`src/rtl/pl_frame_filter.sv`:
```
// pl_frame_filter: POWERLINK frame header decoder and payload forwarder.
// Consumes a byte stream (destination MAC byte 0 first) and decodes the
// ethertype, message type and node IDs carried in header bytes 12..16. An
// accepted frame forwards up to PAYLOAD_MAX payload bytes.
// Optional macro PL_DST_FILTER_EN: when defined, a slave node (MASTER=0)
// rejects frames whose destination is neither NODE_ID nor broadcast 8'hFF.
module pl_frame_filter #(
    parameter logic [7:0] NODE_ID     = 8'h01,
    parameter bit         MASTER      = 1'b0,
    parameter logic [4:0] TYPE_EN     = 5'b11111,
    parameter int         PAYLOAD_MAX = 36
) (
    input  logic        clk,
    input  logic        rst,
    input  logic [7:0]  rx_data,
    input  logic        rx_rdy,
    input  logic        rx_busy,
    output logic        head_o,
    output logic        hit_o,
    output logic [4:0]  type_o,
    output logic [7:0]  dst_o,
    output logic [7:0]  src_o,
    output logic [7:0]  pl_data,
    output logic        pl_valid,
    output logic        end_o,
    output logic [10:0] pl_len
);

    typedef enum logic [1:0] {
        ST_IDLE    = 2'd0,
        ST_HEAD    = 2'd1,
        ST_PAYLOAD = 2'd2,
        ST_DROP    = 2'd3
    } state_t;

    localparam logic [10:0] PL_MAX = 11'(PAYLOAD_MAX);

    // One-hot message type, bit order {ASnd,SoA,PRes,PReq,SoC}; zero if unknown.
    function automatic logic [4:0] f_decode_type(input logic [6:0] code);
        logic [4:0] onehot;
        case (code)
            7'h01:   onehot = 5'b00001;
            7'h03:   onehot = 5'b00010;
            7'h04:   onehot = 5'b00100;
            7'h05:   onehot = 5'b01000;
            7'h06:   onehot = 5'b10000;
            default: onehot = 5'b00000;
        endcase
        return onehot;
    endfunction

    state_t      r_state;
    state_t      w_next;
    logic        r_busy_d;
    logic [11:0] r_idx;
    logic        r_fault;
    logic [4:0]  r_type_pend;
    logic [7:0]  r_dst_pend;
    logic [10:0] r_cnt;

    logic        w_start;
    logic        w_in_head;
    logic        w_take;
    logic        w_hbyte;
    logic        w_head;
    logic        w_fwd;
    logic        w_end;
    logic        w_byte_bad;
    logic [4:0]  w_type_dec;

    // A frame only starts on a fresh rising edge of rx_busy, so a frame cut
    // by reset is ignored until the line goes idle and busy again.
    assign w_start   = rx_busy & ~r_busy_d;
    assign w_in_head = (r_state == ST_HEAD) | ((r_state == ST_IDLE) & w_start);
    assign w_take    = rx_rdy & rx_busy & ((r_state != ST_IDLE) | w_start);
    assign w_hbyte   = w_take & w_in_head;
    assign w_head    = w_hbyte & (r_idx == 12'd16);
    assign w_fwd     = w_take & (r_state == ST_PAYLOAD) & (r_cnt < PL_MAX);
    assign w_end     = (r_state == ST_PAYLOAD) & ~rx_busy;
    assign w_type_dec = f_decode_type(rx_data[6:0]);

    // Per-byte header check: flags a byte that makes the frame faulty.
    always_comb begin
        w_byte_bad = 1'b0;
        case (r_idx)
            12'd12:  w_byte_bad = (rx_data != 8'h88);
            12'd13:  w_byte_bad = (rx_data != 8'hAB);
            12'd14:  w_byte_bad = ((w_type_dec & TYPE_EN) == 5'b00000);
`ifdef PL_DST_FILTER_EN
            12'd15:  w_byte_bad = !MASTER && (rx_data != NODE_ID) && (rx_data != 8'hFF);
`else
            12'd15:  w_byte_bad = 1'b0;
`endif
            default: w_byte_bad = 1'b0;
        endcase
    end

    // Next-state logic; a falling rx_busy always ends the frame.
    always_comb begin
        w_next = r_state;
        case (r_state)
            ST_IDLE: begin
                if (w_start) w_next = ST_HEAD;
                else         w_next = ST_IDLE;
            end
            ST_HEAD: begin
                if (!rx_busy)   w_next = ST_IDLE;
                else if (w_head) w_next = r_fault ? ST_DROP : ST_PAYLOAD;
                else            w_next = ST_HEAD;
            end
            ST_PAYLOAD: begin
                if (!rx_busy) w_next = ST_IDLE;
                else          w_next = ST_PAYLOAD;
            end
            ST_DROP: begin
                if (!rx_busy) w_next = ST_IDLE;
                else          w_next = ST_DROP;
            end
            default: w_next = ST_IDLE;
        endcase
    end

    // State register and busy edge detector (busy_d resets high so a frame
    // already in flight at reset release is not mistaken for a new one).
    always_ff @(posedge clk or posedge rst) begin
        if (rst) begin
            r_state  <= ST_IDLE;
            r_busy_d <= 1'b1;
        end else begin
            r_state  <= w_next;
            r_busy_d <= rx_busy;
        end
    end

    // Saturating byte index within the current frame.
    always_ff @(posedge clk or posedge rst) begin
        if (rst) begin
            r_idx <= 12'd0;
        end else if (!rx_busy) begin
            r_idx <= 12'd0;
        end else if (w_take && (r_idx != 12'd4095)) begin
            r_idx <= r_idx + 12'd1;
        end
    end

    // Header capture: fault flag, pending type and destination.
    always_ff @(posedge clk or posedge rst) begin
        if (rst) begin
            r_fault     <= 1'b0;
            r_type_pend <= 5'b00000;
            r_dst_pend  <= 8'h00;
        end else begin
            if (r_state == ST_IDLE) begin
                r_fault <= 1'b0;
            end else if (w_hbyte && w_byte_bad) begin
                r_fault <= 1'b1;
            end
            if (w_hbyte && (r_idx == 12'd14)) r_type_pend <= w_type_dec;
            if (w_hbyte && (r_idx == 12'd15)) r_dst_pend  <= rx_data;
        end
    end

    // Verdict outputs, published once per frame when byte 16 is consumed.
    always_ff @(posedge clk or posedge rst) begin
        if (rst) begin
            head_o <= 1'b0;
            hit_o  <= 1'b0;
            type_o <= 5'b00000;
            dst_o  <= 8'h00;
            src_o  <= 8'h00;
        end else begin
            head_o <= w_head;
            hit_o  <= w_head & ~r_fault;
            if (w_head) begin
                type_o <= r_fault ? 5'b00000 : r_type_pend;
                dst_o  <= r_dst_pend;
                src_o  <= rx_data;
            end
        end
    end

    // Payload forwarding, byte counter and end-of-frame report.
    always_ff @(posedge clk or posedge rst) begin
        if (rst) begin
            pl_data  <= 8'h00;
            pl_valid <= 1'b0;
            r_cnt    <= 11'd0;
            end_o    <= 1'b0;
            pl_len   <= 11'd0;
        end else begin
            pl_valid <= w_fwd;
            end_o    <= w_end;
            if (w_fwd) pl_data <= rx_data;
            if (w_head) begin
                r_cnt <= 11'd0;
            end else if (w_fwd) begin
                r_cnt <= r_cnt + 11'd1;
            end
            if (w_end) pl_len <= r_cnt;
        end
    end

endmodule
```
`config.mk`:
```
export PLATFORM = ihp-sg13g2
export DESIGN_NAME = pl_frame_filter
export DESIGN_NICKNAME = d
export VERILOG_FILES = /design/src/rtl/pl_frame_filter.sv
export SDC_FILE = /design/constraint.sdc
export NUM_CORES = 1
export LEC_CHECK = 0
export ABC_AREA = 1
export BUFFER_PORTS_ARGS = -buffer_cell sg13g2_buf_2
export CAP_MARGIN = 10
export CORE_ASPECT_RATIO = 0.7
export CORE_UTILIZATION = 53
export CTS_CLUSTER_SIZE = 4
export DETAILED_ROUTE_END_ITERATION = 8
export GPL_ROUTABILITY_DRIVEN = 0
export GPL_TIMING_DRIVEN = 0
export PLACE_DENSITY = 0.87
export SKIP_LAST_GASP = 1
export SLEW_MARGIN = 25
export SYNTH_ARGS = -nofsm -noshare
export SYNTH_HDL_FRONTEND = slang
export SYNTH_SLANG_ARGS = --single-unit
```
`constraint.sdc`:
```
create_clock -name clk -period 2.03 [get_ports clk]
set_input_delay 0.1015 -clock clk [delete_from_list [all_inputs] [get_ports clk]]
set_output_delay 0.1015 -clock clk [all_outputs]
set_load 0.01 [all_outputs]
```
==> metrics.csv <==
stage;metric;value;unit
clocking;cts repair resizes;0;
critical_path;startpoint type of the worst setup path;flop;
logic_synthesis;most common library cells after synthesis;dfrbpq_1, nand2_1, inv_1, nor2_1, o21ai_1;
drt;ANT nets after route;0;
floorplanning;Tap Cells;0;
hold_path;Hold Path Origin;rx_data[6];
floorplanning;num rows;24;
floorplanning;chip width;168;microns
sta;Tcrit/Tclk final;0.874;
floorplanning;starting density of the core;0.547;
job;max-cap check violation count;0;
critical_path;Reg2Reg Depth;11;
critical_path;worst setup path startpoint;r_idx[1];
global_routing;largest net degree at the start of global routing;17;
sta;Fin Hold WS;7.97;ps
layout;share of post-route cells with drive strength above 1;0.163;
logic_synthesis;Ys Warns;1;
logic_synthesis;Mapped Nets;394;
drt;DRT Pass-1 Iters;4;
drt;Vias/cell;5.96;
global_routing;gr usage total;0.0811;
clocking;clock sinks;84;
critical_path;Worst R2R Setup Slack;260;ps
logic_synthesis;top cells by area, synth;dfrbpq_1, nand2_1, o21ai_1, nor2_1, inv_1;
layout;Layout Nets;498;
sta;final hold viol count;0;
drt;Avg WL per Cell;25.0;microns
floorplanning;Top Ports;56;
critical_path;Setup crit end kind;flop;
logic_synthesis;post-synthesis register bit count;84;
drt;Metal3 wire len;5820;microns
hold_path;HP Class;input port to flop;
critical_path;Max stage delay cell, worst path;nand4_1;
critical_path;Critical R2R Launch;r_idx[1];
sta;Final Setup Violations;0;
layout;Layout area overhead;18.3;%
clocking;clock-pin transition on the worst setup and hold timing paths;30;ps
logic_synthesis;prevailing post-synth register cell;dfrbpq_1;
placed_design;DPL Wire Length;9660;microns
clocking;Max Buffers Root-to-Sink;2;
sta;minimum clock period;1770;ps
clocking;H-tree levels;4;
global_routing;initial antenna violation count;0;
drt;# DRC;0;
drt;vias after detailed routing;2958;
sta;RSZ-0062 raised after global routing;false;
sta;setup ws final;257;ps
sta;Max-slew headroom;0.878;
hold_path;hold path depth;3;
hold_path;hold path endpoint;pl_data[6];
logic_synthesis;Netlist cell types;25;
critical_path;Critical Path Fanout Max;8;
drt;wire length on Metal2;6350;microns
critical_path;critical path required time;2240;ps
run_status;outcome;finished, violations left;
placed_design;# port buffers;54;
sta;Clock Skew;6.53;ps
critical_path;crit path buf inv count;3;
global_routing;first-pass GRT wire length;19800;microns
critical_path;Top delay family on crit path;simple AND/OR/NAND/NOR gates;
global_routing;Congestion Overflow GR;0;
critical_path;Arr. time, crit path;1980;ps
sta;achievable clock frequency;0.564;GHz
critical_path;CP cell instances;nand2_2, nor2_2, nand4_1, nor3_2, nand4_1, buf_4, nand2_2, buf_8, buf_1, nand3_1, nand2_1;
critical_path;CP max stage delay;270;ps
layout;Antenna diodes;0;
sta;max-fanout violation count;1;
drt;DRT iter0 DRCs;161;
sta;worst-margin pin slew;307;ps
logic_synthesis;post-synth top area share;0.623;
critical_path;Reg2Reg Capture Point;r_idx[2];
power_and_ir_drop;pwr dens;434;nW/um^2
critical_path;Critical Path Stages;11;
run_status;violated checks;max-fanout violations;
placed_design;Setup Slack @ Placement;287;ps
logic_synthesis;post-synthesis sequential area ratio;0.623;
clocking;Clock Latency Late Sink;330;ps
drt;Metal4 WL;247;microns
critical_path;Worst Path Class, Setup;flop to flop;
power_and_ir_drop;P_leak;315;nW
clocking;CTS tree;built;
sta;Slew Viols, Final;0;
logic_synthesis;post-synthesis cell count;382;
logic_synthesis;Yosys top cell by area;dfrbpq_1;
power_and_ir_drop;Peak VDD IR;7.40;mV
logic_synthesis;most frequent cell after synthesis;dfrbpq_1;
clocking;Root Driver;buf_4;
floorplanning;die span in y;128;microns
floorplanning;core area;12100;sq um
floorplanning;total die area;21600;sq um
global_routing;vias in the first global route;3140;
logic_synthesis;Post-Syn Area per Cell;17.3;sq um
logic_synthesis;Post-Synthesis Cell Area;6600;sq um
drt;drt total wl;12400;microns
clocking;CTS Buf Count;17;
## tightest hold or removal path, stage by stage
cell,delay (ps)
buf_2,70
inv_1,70
a21oi_1,70
## what timing repair did
item,in CTS,in global routing
setup buffers,0,0
endpoints found under the setup margin,0,0
hold buffers,4,0
endpoints found under the hold margin,6,0
## cell type report
class,count,area [sq um]
Clock buffer,17,392
Fill cell,570,4250
Buffer,14,131
Sequential cell,84,4120
Clock inverter,12,65.3
Multi-Input combinational cell,235,2090
Inverter,49,267
Timing Repair Buffer,85,751
## sequential cells by signal, summed over array words and instances, names as in the netlist, 2 cells and up
| register | cells |
|---|---|
| dst_o | 8 |
| pl_data | 8 |
| pl_len | 11 |
| r_cnt | 11 |
| r_dst_pend | 8 |
| r_idx | 12 |
| r_state | 2 |
| r_type_pend | 5 |
| src_o | 8 |
| type_o | 5 |
## worst max-delay path by stage
stage                          to  slack [ps]
finish                   r_idx[2]         260
global route             r_idx[5]          70
CTS                      r_idx[2]         280
detailed placement       r_idx[2]         290
global placement    r_dst_pend[4]        -230
floorplan                dst_o[0]         270
## per-layer routing
metal | part of all wire | track usage
Metal2 | 0.51 | 0.198
Metal3 | 0.47 | 0.134
Metal4 | 0.020 | 0.00132
Metal5 | 0 | 0
## cells by family after synthesis
logic type | share of synthesized area
flip-flops | 0.623
AO/OA/AOI/OAI | 0.0745
buffers and inverters | 0.0602
multiplexers | 0.0220
AND/OR/NAND/NOR | 0.216
XOR/XNOR | 0.00440
## report_power, final
part / switching [mW] / internal (mW)
combinational: 0.0655 / 0.0349
sequential: 0.00804 / 2.24
clock: 0.430 / 0.611
total: 0.504 / 2.89
## metrics by stage
| stage | power (mW) | utilization | instances | TNS, ps | cell area [sq um] |
|---|---|---|---|---|---|
| 5_1_grt | 3.48 | 0.648 | 496 | 0 | 7810 |
| 4_1_cts | 3.40 | 0.648 | 496 | 0 | 7810 |
| 3_3_place_gp | 2.36 | 0.588 | 436 | -18720 | 7090 |
| 3_5_place_dp | 2.37 | 0.604 | 463 | 0 | 7290 |
| 6_report | 3.39 | 0.648 | 496 | 0 | 7810 |
| 2_1_floorplan | 2.33 | - | 382 | 0 | 6600 |
## cells in the final DEF (no fill, tap or decap), types with 2 or more instances in the layout
master	instances
nor2b_1	2
nor4_1	4
nor2_1	38
nand3_1	22
a21oi_1	21
mux2_1	8
nor3_1	11
buf_1	36
dfrbpq_1	84
nand2_1	63
xnor2_1	2
nand4_1	15
dlygate4sd3_1	4
o21ai_1	32
nand2_2	3
nand2b_1	8
buf_4	2
buf_8	17
buf_2	57
inv_1	61
Power figures use the tool's default switching activity.
